File: src/rtl/snake_pkg.sv
// snake_pkg: shared definitions for the snake datapath and the collision stage.
//   - coordinate width, segment record (x,y)
//   - direction encoding (0 up, 1 down, 2 left, 3 right)
//   - playfield wall constants X_MIN/X_MAX/Y_MIN/Y_MAX
//   - mover FSM state encoding
package snake_pkg;

    localparam int COORD_W = 20;

    localparam logic [COORD_W-1:0] X_MIN = 20'd0;
    localparam logic [COORD_W-1:0] X_MAX = 20'd624;
    localparam logic [COORD_W-1:0] Y_MIN = 20'd0;
    localparam logic [COORD_W-1:0] Y_MAX = 20'd464;

    typedef enum logic [1:0] {
        DIR_UP    = 2'd0,
        DIR_DOWN  = 2'd1,
        DIR_LEFT  = 2'd2,
        DIR_RIGHT = 2'd3
    } dir_e;

    typedef enum logic [1:0] {
        ST_IDLE = 2'd0,
        ST_MOVE = 2'd1,
        ST_SCAN = 2'd2
    } state_e;

    typedef struct packed {
        logic [COORD_W-1:0] x;
        logic [COORD_W-1:0] y;
    } seg_t;

    // Opposite directions share the axis bit and differ in the sense bit.
    function automatic logic is_reverse(input logic [1:0] a, input logic [1:0] b);
        return (a[1] == b[1]) && (a[0] != b[0]);
    endfunction

endpackage

File: src/rtl/snake_if.sv
// snake_if: game-side signals of the snake mover.
//   master: game logic / timer side (drives tick, dir, grow, freeze)
//   slave : snake_mover (drives head, body scan, scan_done, length)
interface snake_if;
    logic                         tick;
    logic [1:0]                   dir_in;
    logic                         dir_valid;
    logic                         grow;
    logic                         freeze;
    logic [snake_pkg::COORD_W-1:0] headX;
    logic [snake_pkg::COORD_W-1:0] headY;
    logic [snake_pkg::COORD_W-1:0] bodyX;
    logic [snake_pkg::COORD_W-1:0] bodyY;
    logic                         body_valid;
    logic                         scan_done;
    logic [4:0]                   length;

    modport master (
        output tick, dir_in, dir_valid, grow, freeze,
        input  headX, headY, bodyX, bodyY, body_valid, scan_done, length
    );

    modport slave (
        input  tick, dir_in, dir_valid, grow, freeze,
        output headX, headY, bodyX, bodyY, body_valid, scan_done, length
    );
endinterface

File: src/rtl/snake_seg_store.sv
// snake_seg_store: MAX_LEN x 40-bit segment shift array, entry 0 is the head.
//   clk, reset_n : clock, synchronous active-low reset (loads the start pose)
//   i_shift      : seg[0] <= i_head, seg[i] <= seg[i-1]
//   i_head       : new head position
//   i_rd_idx     : combinational read index
//   o_head       : seg[0]
//   o_rd         : seg[i_rd_idx]
module snake_seg_store
    import snake_pkg::*;
#(
    parameter int MAX_LEN = 16,
    parameter int STEP    = 16,
    parameter int START_X = 400,
    parameter int START_Y = 304,
    parameter int IDX_W   = $clog2(MAX_LEN)
) (
    input  logic             clk,
    input  logic             reset_n,
    input  logic             i_shift,
    input  seg_t             i_head,
    input  logic [IDX_W-1:0] i_rd_idx,
    output seg_t             o_head,
    output seg_t             o_rd
);

    seg_t r_seg [MAX_LEN];

    always_ff @(posedge clk) begin
        if (!reset_n) begin
            // Body trails straight left of the head; entries beyond the
            // visible length are never exposed (growth keeps the old tail).
            for (int i = 0; i < MAX_LEN; i++) begin
                r_seg[i].x <= COORD_W'(START_X - i * STEP);
                r_seg[i].y <= COORD_W'(START_Y);
            end
        end else if (i_shift) begin
            r_seg[0] <= i_head;
            for (int i = 1; i < MAX_LEN; i++) begin
                r_seg[i] <= r_seg[i-1];
            end
        end
    end

    assign o_head = r_seg[0];
    assign o_rd   = r_seg[i_rd_idx];

endmodule

File: src/rtl/snake_mover.sv
// snake_mover: moves the snake one STEP per accepted tick, then presents
// every body segment (1..length-1) to the collision stage, one per cycle.
//   clk, reset_n : clock, synchronous active-low reset
//   bus (slave)  : tick/dir_in/dir_valid/grow/freeze in;
//                  headX/headY, bodyX/bodyY/body_valid, scan_done, length out
// Build option: define SNAKE_WRAP_EN to wrap the head at the playfield walls;
// otherwise the head moves freely (modulo 2^20) and walls are judged downstream.
module snake_mover
    import snake_pkg::*;
#(
    parameter int MAX_LEN = 16,
    parameter int STEP    = 16,
    parameter int START_X = 400,
    parameter int START_Y = 304
) (
    input  logic clk,
    input  logic reset_n,
    snake_if.slave bus
);

    localparam int                 IDX_W   = $clog2(MAX_LEN);
    localparam logic [4:0]         LEN_MAX = 5'(MAX_LEN);
    localparam logic [COORD_W-1:0] STEP_C  = COORD_W'(STEP);

    state_e           r_state, w_state_nxt;
    dir_e             r_dir, r_dir_req, w_dir_nxt, w_dir_cur;
    logic             r_dir_pend, r_tick_pend, r_grow_pend, r_scan_done;
    logic [4:0]       r_len;
    logic [IDX_W-1:0] r_idx, w_last_idx;
    logic             w_shift, w_body_valid, w_scan_last;
    seg_t             w_head, w_head_nxt, w_rd;

    snake_seg_store #(
        .MAX_LEN (MAX_LEN),
        .STEP    (STEP),
        .START_X (START_X),
        .START_Y (START_Y),
        .IDX_W   (IDX_W)
    ) u_store (
        .clk      (clk),
        .reset_n  (reset_n),
        .i_shift  (w_shift),
        .i_head   (w_head_nxt),
        .i_rd_idx (r_idx),
        .o_head   (w_head),
        .o_rd     (w_rd)
    );

    // ---------------- FSM ----------------
    assign w_last_idx = IDX_W'(r_len - 5'd1);

    always_ff @(posedge clk) begin
        if (!reset_n) r_state <= ST_IDLE;
        else          r_state <= w_state_nxt;
    end

    always_comb begin
        w_state_nxt  = r_state;
        w_shift      = 1'b0;
        w_body_valid = 1'b0;
        w_scan_last  = 1'b0;
        case (r_state)
            ST_IDLE: begin
                if ((bus.tick || r_tick_pend) && !bus.freeze) w_state_nxt = ST_MOVE;
            end
            ST_MOVE: begin
                w_shift     = 1'b1;
                w_state_nxt = ST_SCAN;
            end
            ST_SCAN: begin
                w_body_valid = 1'b1;
                if (r_idx == w_last_idx) begin
                    w_scan_last = 1'b1;
                    w_state_nxt = ST_IDLE;
                end
            end
            default: w_state_nxt = ST_IDLE;
        endcase
    end

    // ---------------- scan index, scan_done, held tick ----------------
    always_ff @(posedge clk) begin
        if (!reset_n) begin
            r_idx       <= '0;
            r_scan_done <= 1'b0;
            r_tick_pend <= 1'b0;
        end else begin
            r_scan_done <= w_scan_last;
            if (w_shift)           r_idx <= IDX_W'(1);
            else if (w_body_valid) r_idx <= r_idx + 1'b1;
            // IDLE always consumes (or, under freeze, discards) a held tick.
            if (bus.freeze || r_state == ST_IDLE) r_tick_pend <= 1'b0;
            else if (bus.tick)                    r_tick_pend <= 1'b1;
        end
    end

    // ---------------- direction ----------------
    assign w_dir_nxt = r_dir_pend ? r_dir_req : r_dir;
    // A request made during MOVE is judged against the heading being committed.
    assign w_dir_cur = (r_state == ST_MOVE) ? w_dir_nxt : r_dir;

    always_ff @(posedge clk) begin
        if (!reset_n) begin
            r_dir      <= DIR_RIGHT;
            r_dir_req  <= DIR_RIGHT;
            r_dir_pend <= 1'b0;
        end else begin
            if (w_shift) begin
                r_dir      <= w_dir_nxt;
                r_dir_pend <= 1'b0;
            end
            if (bus.dir_valid && !is_reverse(bus.dir_in, w_dir_cur)) begin
                r_dir_req  <= dir_e'(bus.dir_in);
                r_dir_pend <= 1'b1;
            end
        end
    end

    // ---------------- growth ----------------
    always_ff @(posedge clk) begin
        if (!reset_n) begin
            r_len       <= 5'd3;
            r_grow_pend <= 1'b0;
        end else begin
            if (w_shift) begin
                r_grow_pend <= 1'b0;
                // Length grows by exposing the old tail, which the shift keeps.
                if (r_grow_pend && r_len < LEN_MAX) r_len <= r_len + 5'd1;
            end
            if (bus.grow && r_len != LEN_MAX) r_grow_pend <= 1'b1;
        end
    end

    // ---------------- next head ----------------
    always_comb begin
        w_head_nxt = w_head;
        case (w_dir_nxt)
            DIR_UP:   w_head_nxt.y = w_head.y - STEP_C;
            DIR_DOWN: w_head_nxt.y = w_head.y + STEP_C;
            DIR_LEFT: w_head_nxt.x = w_head.x - STEP_C;
            default:  w_head_nxt.x = w_head.x + STEP_C;
        endcase
`ifdef SNAKE_WRAP_EN
        // Compare before stepping so unsigned underflow never hides a wall.
        case (w_dir_nxt)
            DIR_UP:   if (w_head.y < Y_MIN + STEP_C) w_head_nxt.y = Y_MAX;
            DIR_DOWN: if (w_head.y > Y_MAX - STEP_C) w_head_nxt.y = Y_MIN;
            DIR_LEFT: if (w_head.x < X_MIN + STEP_C) w_head_nxt.x = X_MAX;
            default:  if (w_head.x > X_MAX - STEP_C) w_head_nxt.x = X_MIN;
        endcase
`endif
    end

    // ---------------- outputs ----------------
    assign bus.headX      = w_head.x;
    assign bus.headY      = w_head.y;
    assign bus.bodyX      = w_body_valid ? w_rd.x : '0;
    assign bus.bodyY      = w_body_valid ? w_rd.y : '0;
    assign bus.body_valid = w_body_valid;
    assign bus.scan_done  = r_scan_done;
    assign bus.length     = r_len;

endmodule

File: src/flat_wrapper.sv
// flat-port wrapper written by rule: the top's interface ports become plain ports
module snake_mover_flat import snake_pkg::*;
#(
    parameter int MAX_LEN = 16,
    parameter int STEP    = 16,
    parameter int START_X = 400,
    parameter int START_Y = 304
)
  (clk, reset_n, bus_tick, bus_dir_in, bus_dir_valid, bus_grow, bus_freeze, bus_headX, bus_headY, bus_bodyX, bus_bodyY, bus_body_valid, bus_scan_done, bus_length);
  snake_if bus_i ();
  input  logic clk;
  input  logic reset_n;
  input wire logic [$bits(bus_i.tick)-1:0] bus_tick;
  input wire logic [$bits(bus_i.dir_in)-1:0] bus_dir_in;
  input wire logic [$bits(bus_i.dir_valid)-1:0] bus_dir_valid;
  input wire logic [$bits(bus_i.grow)-1:0] bus_grow;
  input wire logic [$bits(bus_i.freeze)-1:0] bus_freeze;
  output wire logic [$bits(bus_i.headX)-1:0] bus_headX;
  output wire logic [$bits(bus_i.headY)-1:0] bus_headY;
  output wire logic [$bits(bus_i.bodyX)-1:0] bus_bodyX;
  output wire logic [$bits(bus_i.bodyY)-1:0] bus_bodyY;
  output wire logic [$bits(bus_i.body_valid)-1:0] bus_body_valid;
  output wire logic [$bits(bus_i.scan_done)-1:0] bus_scan_done;
  output wire logic [$bits(bus_i.length)-1:0] bus_length;
  assign bus_i.tick = bus_tick;
  assign bus_i.dir_in = bus_dir_in;
  assign bus_i.dir_valid = bus_dir_valid;
  assign bus_i.grow = bus_grow;
  assign bus_i.freeze = bus_freeze;
  assign bus_headX = bus_i.headX;
  assign bus_headY = bus_i.headY;
  assign bus_bodyX = bus_i.bodyX;
  assign bus_bodyY = bus_i.bodyY;
  assign bus_body_valid = bus_i.body_valid;
  assign bus_scan_done = bus_i.scan_done;
  assign bus_length = bus_i.length;
  snake_mover #(.MAX_LEN(MAX_LEN), .STEP(STEP), .START_X(START_X), .START_Y(START_Y)) u_core (.clk(clk), .reset_n(reset_n), .bus(bus_i));
endmodule
File: config.mk
export PLATFORM = asap7
export DESIGN_NAME = snake_mover_flat
export DESIGN_NICKNAME = d
export VERILOG_FILES = /design/src/rtl/snake_pkg.sv /design/src/rtl/snake_if.sv /design/src/rtl/snake_seg_store.sv /design/src/rtl/snake_mover.sv /design/src/flat_wrapper.sv
export SDC_FILE = /design/constraint.sdc
export NUM_CORES = 1
export LEC_CHECK = 0
export ABC_AREA = 0
export CAP_MARGIN = 15
export CORE_ASPECT_RATIO = 1.5
export CORE_MARGIN = 0.5
export CORE_UTILIZATION = 49
export CORNER = TC
export DETAILED_ROUTE_END_ITERATION = 10
export DONT_BUFFER_PORTS = 1
export GPL_ROUTABILITY_DRIVEN = 0
export PLACE_DENSITY = 0.75
export SLEW_MARGIN = 10
export SYNTH_ARGS = -nofsm -noshare
export SYNTH_HDL_FRONTEND = slang
export SYNTH_SLANG_ARGS = --single-unit
File: constraint.sdc
# times in ps, capacitances in fF
create_clock -name clk -period 840 [get_ports clk]
set_input_delay 126 -clock clk [delete_from_list [all_inputs] [get_ports clk]]
set_output_delay 126 -clock clk [all_outputs]
set_load 1 [all_outputs]
File: asap7_excerpts/config.mk
# Excerpt of asap7/config.mk
# The design's config.mk overrides what is set with ?=.
export DONT_USE_CELLS          = *x1p*_ASAP7* *xp*_ASAP7*
export DONT_USE_CELLS          += SDF* ICG*
export IO_PLACER_H             ?= M4
export IO_PLACER_V             ?= M5
export PLACE_DENSITY ?= 0.60
export MIN_ROUTING_LAYER       ?= M2
export MIN_CLK_ROUTING_LAYER   ?= M4
export MAX_ROUTING_LAYER       ?= M7
File: asap7_excerpts/tech.lef
# Excerpt of asap7/lef/asap7_tech_1x_201209.lef
LAYER M1
  TYPE ROUTING ;
  DIRECTION VERTICAL ;
  PITCH 0.036 ;
  WIDTH 0.018 ;
END M1
LAYER M2
  TYPE ROUTING ;
  DIRECTION HORIZONTAL ;
  WIDTH 0.018 ;
  PITCH 0.045 0.036 ;
END M2
LAYER M3
  TYPE ROUTING ;
  DIRECTION VERTICAL ;
  PITCH 0.036 ;
  WIDTH 0.018 ;
END M3
LAYER M4
  TYPE ROUTING ;
  DIRECTION HORIZONTAL ;
  PITCH 0.048 ;
  WIDTH 0.024 ;
END M4
LAYER M5
  TYPE ROUTING ;
  DIRECTION VERTICAL ;
  PITCH 0.048 ;
  WIDTH 0.024 ;
END M5
LAYER M6
  TYPE ROUTING ;
  DIRECTION HORIZONTAL ;
  PITCH 0.064 ;
  WIDTH 0.032 ;
END M6
LAYER M7
  TYPE ROUTING ;
  DIRECTION VERTICAL ;
  PITCH 0.064 ;
  WIDTH 0.032 ;
  TYPE ROUTING ;
  DIRECTION VERTICAL ;
END M7
# Excerpt of asap7/lef/asap7sc7p5t_28_R_1x_220121a.lef
SITE asap7sc7p5t
  CLASS CORE ;
  SIZE 0.054 BY 0.270 ;
END asap7sc7p5t
File: asap7_excerpts/setRC.tcl
# Excerpt of asap7/setRC.tcl
# Resistance in kohm and capacitance in fF, per um of wire. Final timing uses extracted values instead.
set_layer_rc -layer M2 -resistance 4.62311E-02 -capacitance 1.84542E-01
set_layer_rc -layer M3 -resistance 3.63251E-02 -capacitance 1.53955E-01
set_layer_rc -layer M4 -resistance 2.03083E-02 -capacitance 1.89434E-01
set_layer_rc -layer M5 -resistance 1.93005E-02 -capacitance 1.71593E-01
set_layer_rc -layer M6 -resistance 1.18619E-02 -capacitance 1.76146E-01
set_layer_rc -layer M7 -resistance 1.25311E-02 -capacitance 1.47030E-01
set_wire_rc -signal -resistance 3.23151E-02 -capacitance 1.73323E-01
set_wire_rc -clock -resistance 5.13971E-02 -capacitance 1.44549E-01
File: asap7_excerpts/cells.lib
/* Excerpt of the cell library that the flow read, with its values unchanged. It holds, for a
   selection of cell families, the type with the most total area after synthesis (run 1). Some cells
   of the worst setup path after layout (run 1) are included. Some of that path's arcs have their
   delay table, in full. All files have the units and conditions of the first. Everything else is
   left out. */
/* asap7/lib/NLDM/asap7sc7p5t_INVBUF_RVT_TT_nldm_220122.lib.gz */
library (asap7sc7p5t_INVBUF_RVT_TT_nldm_211120) {
  delay_model : table_lookup;
  capacitive_load_unit (1,ff);
  leakage_power_unit : "1pW";
  time_unit : "1ps";
  voltage_unit : "1V";
  nom_temperature : 25;
  nom_voltage : 0.7;
  operating_conditions (PVT_0P7V_25C) {
    process : 1;
    temperature : 25;
    voltage : 0.7;
  }
  lu_table_template (delay_template_7x7_x1) {
    variable_1 : input_net_transition;
    variable_2 : total_output_net_capacitance;
  }
  cell (BUFx10_ASAP7_75t_R) {
    area : 0.20412;
    pin (Y) {
      direction : output;
      function : "A";
      timing () {
        related_pin : "A";
        timing_sense : positive_unate;
        timing_type : combinational;
        cell_fall (delay_template_7x7_x1) {
          index_1 ("5, 10, 20, 40, 80, 160, 320");
          index_2 ("5.76, 11.52, 23.04, 46.08, 92.16, 184.32, 368.64");
          values ( \
            "21.6777, 24.6511, 29.5356, 38.0035, 53.8344, 84.8502, 146.617", \
            "23.5471, 26.4885, 31.3623, 39.8417, 55.6574, 86.6947, 148.462", \
            "27.1776, 30.1376, 35.0221, 43.5095, 59.3371, 90.3602, 152.135", \
            "34.1834, 37.1681, 42.0433, 50.4936, 66.3514, 97.2964, 159.043", \
            "44.8089, 48.0645, 53.2207, 61.8474, 77.7196, 108.656, 170.195", \
            "59.4761, 63.0703, 68.6556, 77.7016, 93.6286, 124.613, 186.242", \
            "79.2877, 83.3689, 89.6327, 99.3516, 115.726, 146.59, 208.137" \
          );
        }
      }
    }
    pin (A) {
      direction : input;
      capacitance : 1.20694;
    }
  }
  cell (INVx1_ASAP7_75t_R) {
    area : 0.04374;
    pin (Y) {
      direction : output;
      function : "!A";
      timing () {
        related_pin : "A";
        timing_sense : negative_unate;
        timing_type : combinational;
        cell_fall (delay_template_7x7_x1) {
          index_1 ("5, 10, 20, 40, 80, 160, 320");
          index_2 ("0.72, 1.44, 2.88, 5.76, 11.52, 23.04, 46.08");
          values ( \
            "6.00518, 8.39622, 13.0781, 22.4237, 41.1426, 78.379, 153.031", \
            "7.71302, 10.1596, 14.8368, 24.1492, 42.761, 80.0613, 154.617", \
            "10.1061, 13.3743, 18.4017, 27.697, 46.399, 83.5346, 158.105", \
            "13.269, 17.8226, 24.5832, 35.049, 53.655, 90.7296, 165.181", \
            "17.3575, 23.7179, 33.1966, 47.1425, 68.0362, 105.158, 179.514", \
            "22.5185, 31.2389, 44.3655, 63.7283, 92.1292, 134.491, 208.906", \
            "28.6074, 40.4989, 58.5851, 85.3283, 124.678, 182.428, 267.697" \
          );
        }
      }
    }
    pin (A) {
      direction : input;
      capacitance : 0.619928;
    }
  }
}
/* asap7/lib/NLDM/asap7sc7p5t_OA_RVT_TT_nldm_211120.lib.gz */
library (asap7sc7p5t_OA_RVT_TT_nldm_211120) {
  cell (OA211x2_ASAP7_75t_R) {
    area : 0.11664;
    leakage_power () {
      value : 158.446;
    }
    pin (Y) {
      direction : output;
      function : "(A1 * B * C) + (A2 * B * C)";
    }
    pin (A1) {
      direction : input;
      capacitance : 0.488092;
    }
    pin (A2) {
      direction : input;
      capacitance : 0.516908;
    }
    pin (B) {
      direction : input;
      capacitance : 0.393812;
    }
    pin (C) {
      direction : input;
      capacitance : 0.404454;
    }
  }
}
/* asap7/lib/NLDM/asap7sc7p5t_SEQ_RVT_TT_nldm_220123.lib */
library (asap7sc7p5t_SEQ_RVT_TT_nldm_220123) {
  cell (DFFHQNx1_ASAP7_75t_R) {
    area : 0.2916;
    leakage_power () {
      value : 229.737;
    }
    pin (QN) {
      direction : output;
      function : "IQN";
    }
    pin (CLK) {
      direction : input;
      capacitance : 0.474736;
    }
    pin (D) {
      direction : input;
      capacitance : 0.558822;
    }
    ff (IQN,IQNN) {
      clocked_on : "CLK";
      next_state : "!D";
    }
  }
}
/* asap7/lib/NLDM/asap7sc7p5t_SIMPLE_RVT_TT_nldm_211120.lib.gz */
library (asap7sc7p5t_SIMPLE_RVT_TT_nldm_211120) {
  lu_table_template (delay_template_7x7_x1) {
    variable_1 : input_net_transition;
    variable_2 : total_output_net_capacitance;
  }
  cell (NAND2x1_ASAP7_75t_R) {
    area : 0.08748;
    leakage_power () {
      value : 91.2355;
    }
    pin (Y) {
      direction : output;
      function : "(!A) + (!B)";
    }
    pin (A) {
      direction : input;
      capacitance : 0.990183;
    }
    pin (B) {
      direction : input;
      capacitance : 0.990331;
    }
  }
  cell (NAND3x1_ASAP7_75t_R) {
    area : 0.16038;
    pin (Y) {
      direction : output;
      function : "(!A) + (!B) + (!C)";
      timing () {
        related_pin : "C";
        timing_sense : negative_unate;
        timing_type : combinational;
        cell_rise (delay_template_7x7_x1) {
          index_1 ("5, 10, 20, 40, 80, 160, 320");
          index_2 ("0.72, 1.44, 2.88, 5.76, 11.52, 23.04, 46.08");
          values ( \
            "14.3308, 17.3499, 23.2327, 34.827, 57.7719, 103.452, 194.66", \
            "15.9856, 19.0814, 24.9986, 36.5961, 59.5413, 105.156, 196.358", \
            "19.6811, 22.6392, 28.6298, 40.2917, 63.1723, 108.762, 199.952", \
            "26.6235, 30.1082, 36.1532, 47.869, 70.7125, 116.105, 207.285", \
            "36.7988, 41.532, 49.5741, 63.0494, 86.2338, 131.619, 222.094", \
            "51.4997, 57.6009, 69.02, 86.9376, 115.85, 161.586, 252.405", \
            "73.8388, 82.1923, 96.8506, 121.216, 160.537, 220.187, 313.753" \
          );
        }
      }
    }
    pin (A) {
      direction : input;
      capacitance : 1.29358;
    }
    pin (B) {
      direction : input;
      capacitance : 1.26033;
    }
    pin (C) {
      direction : input;
      capacitance : 1.208;
    }
  }
}
Cells and area after synthesis (run 1), for the excerpt's cell types
{"cell_type": "DFFHQNx1", "n": 531, "area_um2": 154.840}
{"cell_type": "OA211x2", "n": 645, "area_um2": 75.233}
{"cell_type": "NAND2x1", "n": 661, "area_um2": 57.824}
{"cell_type": "INVx1", "n": 354, "area_um2": 15.484}
{"cell_type": "NAND3x1", "n": 22, "area_um2": 3.528}
{"cell_type": "types not in the excerpt (32)", "n": 1140, "area_um2": 101.418}
{"cell_type": "total", "n": 3353, "area_um2": 408.327}

Worst setup path after layout (run 1), arc by arc
With extracted wires. A load is pins plus wire; the timer also models wire resistance, so a delay can differ from the table's value at that load.
{"block": "layout_path_start", "kind": "register to output", "launch_clk_at_ps": 99.4}
{"cell_type": "DFFHQNx3", "arc": "CLK to QN", "edges": "rise to rise", "input_wire_delay_ps": 0.0, "input_transition_ps": 18.7, "load_fF": 41.81, "cell_delay_ps": 125.3}
{"cell_type": "INVx3", "arc": "A to Y", "edges": "rise to fall", "input_wire_delay_ps": 8.2, "input_transition_ps": 157.2, "load_fF": 43.12, "cell_delay_ps": 91.6}
{"cell_type": "BUFx10", "arc": "A to Y", "edges": "fall to fall", "input_wire_delay_ps": 7.1, "input_transition_ps": 153.6, "load_fF": 46.75, "cell_delay_ps": 68.8}
{"cell_type": "OA211x2", "arc": "C to Y", "edges": "fall to fall", "input_wire_delay_ps": 16.8, "input_transition_ps": 71.9, "load_fF": 0.65, "cell_delay_ps": 58.9}
{"cell_type": "OR3x1", "arc": "B to Y", "edges": "fall to fall", "input_wire_delay_ps": 0.0, "input_transition_ps": 17.7, "load_fF": 1.25, "cell_delay_ps": 33.0}
{"cell_type": "NAND3x1", "arc": "C to Y", "edges": "fall to rise", "input_wire_delay_ps": 0.1, "input_transition_ps": 17.0, "load_fF": 1.40, "cell_delay_ps": 21.3}
{"cell_type": "INVx1", "arc": "A to Y", "edges": "rise to fall", "input_wire_delay_ps": 0.3, "input_transition_ps": 47.9, "load_fF": 0.71, "cell_delay_ps": 14.0}
{"cell_type": "OA21x2", "arc": "A2 to Y", "edges": "fall to fall", "input_wire_delay_ps": 0.1, "input_transition_ps": 15.3, "load_fF": 2.02, "cell_delay_ps": 28.0}
{"block": "layout_path_end", "t_arrival_ps": 573.3, "t_required_ps": 714.0, "slack_ps": 140.7}

==> flow_summary.yaml, run 1 <==
run_status:
  outcome: "finished clean"
global_route:
  grt_remaining_overflow: 0
  grtUsageTotal: 0.104
  grt_pass1_wl_um: 12500
  top_usage_layer: "M2"
  gr-usage-m4: 0.0153
  grt_use_m3: 0.220
  m2_usage: 0.252
  grt_max_degree: 518
  grt_pass1_vias: 24045
critical_path:
  critPathCaptureType: "output port"
  slowest_delay_ps: 125
  arrival_ps: 573
  cp_cell_sequence: "INVx3 > BUFx10 > OA211x2 > OR3x1 > NAND3x1 > INVx1 > OA21x2"
  required_ps: 714
  worstRegToRegCells: 13
  start_kind: "flip-flop"
  cp_max_fo: 68
  critPathSlowestCell: "DFFHQNx3"
  critPathKind: "flip-flop to output port"
routing:
  drtIter0Drc: 933
  routedWlPerCell_um: 2.39
  drc: 0
  postRouteAntennaNets: 0
  dr.pass1.iters: 4
  wl_um: 8050
  vias: 28295
  avgViaCountPerCell: 8.42
timing:
  fin_skew_ps: 11.6
  hold-worst-slack_ps: 26.3
  max_slew_margin: 0.00690
  drv_slew: 0
  finalCriticalPeriod_ps: 699
  setup_viol: 0
  rsz0062_at_grt: "false"
  tns_ps: 0
  tightest_slew_ps: 318
  fmax_mhz: 1430
  finalCritPeriodShare: 0.833
  final-hold-violation-count: 0
finish:
  layout_commonest_cell: "NAND2x1"
  drive_above_1_share: 0.289
  nets: 3093
  post-route-util: 0.496
  n_antenna_cell: 0
  area_growth_pct: 0.225
  layoutNonFillerInstCount: 3362
  final_cell_mix: "NAND2x1 (661), OA211x2 (645), DFFHQNx1 (527), INVx1 (349), AO21x1 (199)"
floorplanning:
  rows: 130
  initial_core_util: 0.495
  die_h_um: 36.4
  die-width_um: 24.6
  coreArea_um2: 824
  io_pins: 95
  die-area_um2: 893
clock_tree:
  ctsHoldBuffers: 0
  cts_num_sinks: 531
  clock_path_buffers: 3
  cts.repair.resized: 0
  clk_pin_slew_ps: 19
  cts_root_buffer: "BUFx8"
  clk_latency_ps: 101
  cts_tree: "built"
  cts-buffers-inserted: 26
  htreeDepth: 1
  postCtsSetupRepairBufs: 0
logic_synthesis:
  synth_top_area_frac: 0.379
  synth_xor_area_frac: 0.0139
  syn_inst: 3353
  synth_fa_ha_area_frac: 0.00100
  avgSynthCellArea_um2: 0.122
  synth-compound-area-share: 0.257
  synthTopCellsByArea: "DFFHQNx1 (38%), OA211x2 (18%), NAND2x1 (14%), BUFx2 (6.0%), AO21x1 (4.3%)"
  synthSimpleGateAreaFrac: 0.248
  ys_seq_elements: 531
  ys_warn_count: 1
  ys_seq_area_frac: 0.379
  yosys.area.top_type: "DFFHQNx1"
  synth_comb_area_leader: "compound AO/OA/AOI/OAI gates"
  synth.distinct_cells: 37
  synthesis.area_um2: 408
power:
  leakage_nw: 403
  power.density_nw_per_um2: 3910
  vdd_ir_drop_max_v: 0.00219
placed_design:
  port_buffers: 0
  dp_hpwl_um: 4430
  place_inst: 3306
job:
  cap_viol_max_count: 0
hold_path:
  worstHoldPathCells: 1
  hp-class: "input pin to flip-flop"
registers in the layout (all words and copies together) (netlist names):
signal	flops
u_core.r_tick_pend	1
u_core.r_idx	4
u_core.r_dir_req	2
u_core.r_dir	2
u_core.r_state	2
u_core.r_dir_pend	1
u_core.u_store.r_seg	512
u_core.bus.length	5
u_core.bus.scan_done	1
u_core.r_grow_pend	1
synthesized netlist by cell type:
library cell / instances
OA211x2: 645
NOR2x1: 14
XOR2x2: 2
AO21x1: 199
BUFx2: 336
XNOR2x1: 4
AND3x1: 144
OR3x1: 187
OR2x2: 11
TIELOx1: 1
AND5x1: 3
BUFx4: 1
AND2x2: 46
AOI21x1: 10
OR4x1: 16
AO21x2: 1
NAND2x1: 661
BUFx6f: 3
INVx2: 2
BUFx4f: 1
AO22x1: 2
OA21x2: 67
OA31x2: 2
BUFx3: 4
AO211x2: 1
OR5x1: 9
DFFHQNx1: 531
NOR3x1: 1
OAI22x1: 5
INVx1: 354
OAI21x1: 18
AO32x1: 4
AND4x1: 14
XNOR2x2: 29
NAND3x1: 22
FAx1: 2
OA22x2: 1
where the power goes:
part	total (mW)	internal [mW]	switching [mW]	leakage [nW]
clock	0.527	0.265	0.262	17.1
combinational	0.252	0.122	0.129	269
sequential	0.824	0.796	0.0276	117
total	1.60	1.18	0.419	403
routing by layer:
metal,share of wire,wire length [um],vias to the layer above
M1,-,-,10875
M2,0.38,3030,15590
M3,0.51,4100,1730
M4,0.097,780,100
M5,0.017,137,0
M6,0,0,0
M7,0,0,-
cell type report:
class / count / area (um2)
Clock buffer: 39 / 10.4
Clock inverter: 8 / 0.977
Fill cell: 4181 / 415
Inverter: 356 / 15.7
Multi-Input combinational cell: 2120 / 212
Sequential cell: 531 / 155
Tap cell: 260 / 7.58
Tie cell: 16 / 0.700
Timing Repair Buffer: 32 / 6.59
per-stage QoR:
stage / cell area (um2) / power (mW) / worst slack [ps]
floorplan: 409 / 1.08 / 386
global placement: 394 / 1.08 / 261
detailed placement: 394 / 1.08 / 262
CTS: 406 / 1.59 / 149
global route: 409 / 1.64 / 120
finish: 409 / 1.60 / 141
cells by family (layout without fill, tap and decap cells):
group / Yosys count / count (layout)
adders and majority gates: 2 / 2
other: 1 / 16
and+or+nand+nor: 1128 / 1128
buffers and inverters: 701 / 435
AOI/OAI and AO/OA: 955 / 955
xor gates and xnor gates: 35 / 35
DFF: 531 / 531
path summary, 6_finish.rpt:
kind | startpoint | to | slack [ps]
max | u_core.r_idx[1] | bus_bodyX[19] | 141
min | reset_n | u_core.u_store.r_seg[0][6] | 26
max reg2reg | u_core.r_dir_pend | u_core.u_store.r_seg[0][12] | 293
min reg2reg | u_core.u_store.r_seg[0][19] | u_core.u_store.r_seg[0][19] | 56
worst max-delay path: cells and delay by family (launching register included):
family | cells | cell delay [ps]
simple gates | 2 | 54
flops | 1 | 125
buf+inv | 3 | 174
compound gates | 2 | 87
(Power assumes the default switching activity.)
==> run 2, diff against run 1 <==
clock period = 650 ps   (was 840 ps; I/O delays follow)
==> flow_summary.yaml, run 2 (same netlist as run 1, synthesis figures left out) <==
timing:
  rsz0062_at_grt: "false"
  max_slew_margin: -0.468
  fin_skew_ps: 12.1
  tightest_slew_ps: 470
  hold-worst-slack_ps: 10.6
  fmax_mhz: 1540
  finalCriticalPeriod_ps: 649
  tns_ps: 0
  finalCritPeriodShare: 0.998
  setup_viol: 0
  final-hold-violation-count: 0
  drv_slew: 109
finish:
  drive_above_1_share: 0.291
  fillers: 4154
  area_growth_pct: 0.00367
  n_antenna_cell: 0
  fin_area_um2: 408
  final_cell_mix: "NAND2x1 (661), OA211x2 (645), DFFHQNx1 (527), INVx1 (349), AO21x1 (199)"
  layout_commonest_cell: "NAND2x1"
  nets: 3105
  largest_reg_flops: 512
  top_register: "u_core.u_store.r_seg"
floorplanning:
  coreArea_um2: 824
  die-width_um: 24.6
  initial_core_util: 0.495
  die_h_um: 36.4
  io_pins: 95
  rows: 130
  die-area_um2: 893
hold_path:
  hold_path_startpoint: "reset_n"
  hp-class: "input pin to flip-flop"
  holdPathEnd: "u_core.u_store.r_seg[0][5]"
  worstHoldPathCells: 2
global_route:
  grtUsageTotal: 0.105
  grt_remaining_overflow: 0
  grt_pass1_vias: 24246
  grt_max_degree: 518
  grt_pass1_wl_um: 12600
clock_tree:
  clk_latency_ps: 102
  postCtsSetupRepairBufs: 0
  cts.repair.resized: 0
  clock_path_buffers: 3
  ctsHoldBuffers: 0
  clk_pin_slew_ps: 22
  cts_root_buffer: "BUFx8"
  cts_num_sinks: 531
  htreeDepth: 1
  cts_tree: "built"
  cts-buffers-inserted: 26
job:
  cap_viol_max_count: 0
routing:
  routedWlPerCell_um: 2.40
  drtIter0Drc: 1149
  avgViaCountPerCell: 8.37
  postRouteAntennaNets: 0
  wl_um: 8090
  vias: 28250
  drc: 0
  dr.pass1.iters: 5
critical_path:
  required_ps: 553
  critPathCaptureType: "output port"
  r2r_end: "u_core.u_store.r_seg[15][9]"
  rrSetupSlack_ps: 105
  cp_max_fo: 145
  critPathKind: "flip-flop to output port"
  arrival_ps: 551
  start_kind: "flip-flop"
  r2r-start: "u_core.r_state[0]"
  worstRegToRegCells: 4
power:
  finalPower_mw: 2.07
  vdd_ir_drop_max_v: 0.00226
  leakage_nw: 401
  power.density_nw_per_um2: 5060
placed_design:
  postPlaceCellArea_um2: 396
  port_buffers: 0
  dp_hpwl_um: 4630
run_status:
  violations: "slew limit"
  outcome: "complete, but fails checks"
## run 2: per-layer routing
layer / track usage / wire length [um] / vias to the layer above
M1: - / - / 10900
M2: 0.251 / 2960 / 15613
M3: 0.227 / 4210 / 1634
M4: 0.0159 / 798 / 101
M5: 0.0133 / 114 / 2
M6: 0 / 3 / 0
M7: 0 / 0 / -
## run 2: final cells by class
class | count | area (um2) | share of cell area
Multi-Input combinational cell | 2120 | 212 | 0.520
Sequential cell | 531 | 155 | 0.379
Inverter | 356 | 15.7 | 0.0385
Clock buffer | 43 | 10.8 | 0.0265
Tap cell | 260 | 7.58 | 0.0186
Timing Repair Buffer | 44 | 5.92 | 0.0145
Tie cell | 16 | 0.700 | 0.00171
Clock inverter | 4 | 0.321 | 0.000786
## run 2: worst max path at each step
stage,slack (ps),cells past startpoint,end,startpoint
final,1,6,bus_bodyY[17],u_core.r_idx[0]
after global routing,57,7,bus_bodyX[12],u_core.r_idx[0]
after CTS,70,5,bus_bodyY[19],u_core.r_state[1]
after detailed placement,139,8,u_core.r_dir_req[0],u_core.r_state[0]
after global placement,147,8,u_core.r_dir_req[0],u_core.r_state[0]
after floorplan,196,14,u_core.u_store.r_seg[0][18],u_core.r_dir_pend
## run 2: through the flow
stage / std cells / setup WS, ps / utilization
global placement: 3322 / 147 / 0.480
finish: 3374 / 1.08 / 0.495
floorplan: 3368 / 196 / -
detailed placement: 3322 / 139 / 0.480
global route: 3374 / 57.1 / 0.495
CTS: 3369 / 70.0 / 0.493
## run 2: power breakdown
group	internal, mW	switching (mW)
registers	1.03	0.0334
clock network	0.347	0.331
logic	0.155	0.169
## run 2: critical path, cell delays in order (launching register included)
cell and delay (ps):
DFFHQNx3 83, BUFx10 41, OA211x2 91, OR3x1 36, NAND3x1 18, INVx1 12, OA21x2 29
==> run 3, diff against run 2 <==
CELL_PAD_IN_SITES_DETAIL_PLACEMENT = 0   (was default)
CELL_PAD_IN_SITES_GLOBAL_PLACEMENT = 1   (was default)
PLACE_DENSITY = 0.76   (was 0.75)
==> flow_summary.yaml, run 3 (same netlist as run 1, synthesis figures left out) <==
run_status:
  outcome: "complete, but fails checks"
  violations: "setup timing"
timing:
  drv_slew: 0
  setup_ws_ps: -17.2
  fmax_mhz: 1500
  finalCritPeriodShare: 1.03
  setup_viol: 10
  finalCriticalPeriod_ps: 667
  tightest_slew_ps: 315
  final-hold-violation-count: 0
  fin_skew_ps: 11.3
  tns_ps: -90.3
  rsz0062_at_grt: "false"
  max_slew_margin: 0.0172
power:
  vdd_ir_drop_max_v: 0.00234
  leakage_nw: 403
  switching_share: 0.261
  seq_power_share: 0.495
  power.switching_uw: 561
  finalPower_mw: 2.15
  p_comb_frac: 0.154
  internal_power_mw: 1.59
  power.density_nw_per_um2: 5240
  power.share.clock: 0.351
critical_path:
  cp_cell_sequence: "BUFx24 > BUFx24 > OA211x2 > OR3x1 > NAND3x1 > INVx1 > OA21x2"
  arrival_ps: 570
  start_kind: "flip-flop"
  crit_top_cell: "BUFx24"
  critPathCaptureType: "output port"
  critPathSlowestCell: "DFFHQNx3"
  cp_max_fo: 126
  critPathKind: "flip-flop to output port"
  crit_path_start: "u_core.r_idx[0]"
  path_buf_inv: 3
  required_ps: 553
  r2r-start: "u_core.r_dir_pend"
  cp_top_family: "buffers and inverters"
  slowest_delay_ps: 99
  rrSetupSlack_ps: 190
floorplanning:
  initial_core_util: 0.495
  io_pins: 95
  die_h_um: 36.4
  coreArea_um2: 824
  die-area_um2: 893
  rows: 130
  die-width_um: 24.6
routing:
  vias: 28554
  routedWlPerCell_um: 2.59
  postRouteAntennaNets: 0
  wl_um: 8730
  drtIter0Drc: 999
  avgViaCountPerCell: 8.48
  dr.pass1.iters: 4
  drc: 0
finish:
  final_cell_mix: "NAND2x1 (661), OA211x2 (645), DFFHQNx1 (527), INVx1 (349), AO21x1 (199)"
  nets: 3099
  area_growth_pct: 0.429
  fillers: 4220
  drive_above_1_share: 0.290
  top_register: "u_core.u_store.r_seg"
  layout_commonest_cell: "NAND2x1"
  post-route-util: 0.497
  n_antenna_cell: 0
  largest_reg_flops: 512
placed_design:
  dp_hpwl_um: 4840
  place_ws_ps: 160
  port_buffers: 0
global_route:
  grt_max_degree: 518
  grt_pass1_vias: 24920
  grt_remaining_overflow: 0
  grt_pass1_wl_um: 13400
  grtUsageTotal: 0.113
clock_tree:
  cts.repair.resized: 0
  cts-buffers-inserted: 29
  htreeDepth: 1
  clk_latency_ps: 104
  cts_num_sinks: 531
  cts_root_buffer: "BUFx8"
  cts_tree: "built"
  clock_path_buffers: 3
  clk_pin_slew_ps: 19
hold_path:
  hold_path_startpoint: "bus_dir_in[1]"
  hp-class: "input pin to flip-flop"
job:
  cap_viol_max_count: 0
==> run 3: tightest hold or removal path, delay by kind of cell <==
| kind | cells | cell delay, ps |
|---|---|---|
| AND/OR/NAND/NOR | 1 | 8 |
| buffers and inverters | 1 | 5 |
| AO/OA/AOI/OAI | 1 | 19 |
==> run 3: stage by stage <==
stage	std cells	hold slack, ps	instance area [um2]
after floorplan	3368	53.8	409
after global placement	3310	56.3	395
after detailed placement	3310	56.2	395
after CTS	3362	6.76	408
after global routing	3369	7.68	410
final	3369	11.4	410
==> run 3: area by class of cell <==
| cell class | instances | area (um2) | share of cell area |
|---|---|---|---|
| Clock buffer | 43 | 12.1 | 0.0295 |
| Clock inverter | 8 | 0.991 | 0.00242 |
| Inverter | 356 | 15.7 | 0.0384 |
| Multi-Input combinational cell | 2120 | 212 | 0.518 |
| Sequential cell | 531 | 155 | 0.378 |
| Tap cell | 260 | 7.58 | 0.0185 |
| Tie cell | 16 | 0.700 | 0.00171 |
| Timing Repair Buffer | 35 | 5.70 | 0.0139 |
==> run 3: what timing repair did <==
item	CTS	global route
hold buffers	1	2
endpoints found under the hold margin	1	3
setup buffers	0	1
endpoints found under the setup margin	0	14
==> run 3: path summary, 6_finish.rpt <==
check                                endpoint  cells past startpoint
hold / removal            u_core.r_dir_req[1]                      3
hold reg to reg   u_core.u_store.r_seg[0][19]                      1
setup reg to reg  u_core.u_store.r_seg[0][15]                     11
setup / recovery                bus_bodyY[15]                      7
==> run 3: metal layers <==
metal | track usage | wire length [um] | vias to the layer above
M6 | 0 | 0 | 0
M4 | 0.0172 | 689 | 102
M1 | - | - | 10890
M7 | 0 | 0 | -
M3 | 0.239 | 4450 | 1524
M2 | 0.276 | 3490 | 16038
M5 | 0.0132 | 111 | 0
==> run 3: power groups by stage <==
stage	clock network, mW	logic (mW)	registers [mW]
after floorplan	0	0.301	1.09
after global placement	0	0.304	1.10
after detailed placement	0	0.307	1.10
after CTS	0.763	0.308	1.07
after global routing	0.790	0.344	1.06
final	0.755	0.330	1.06
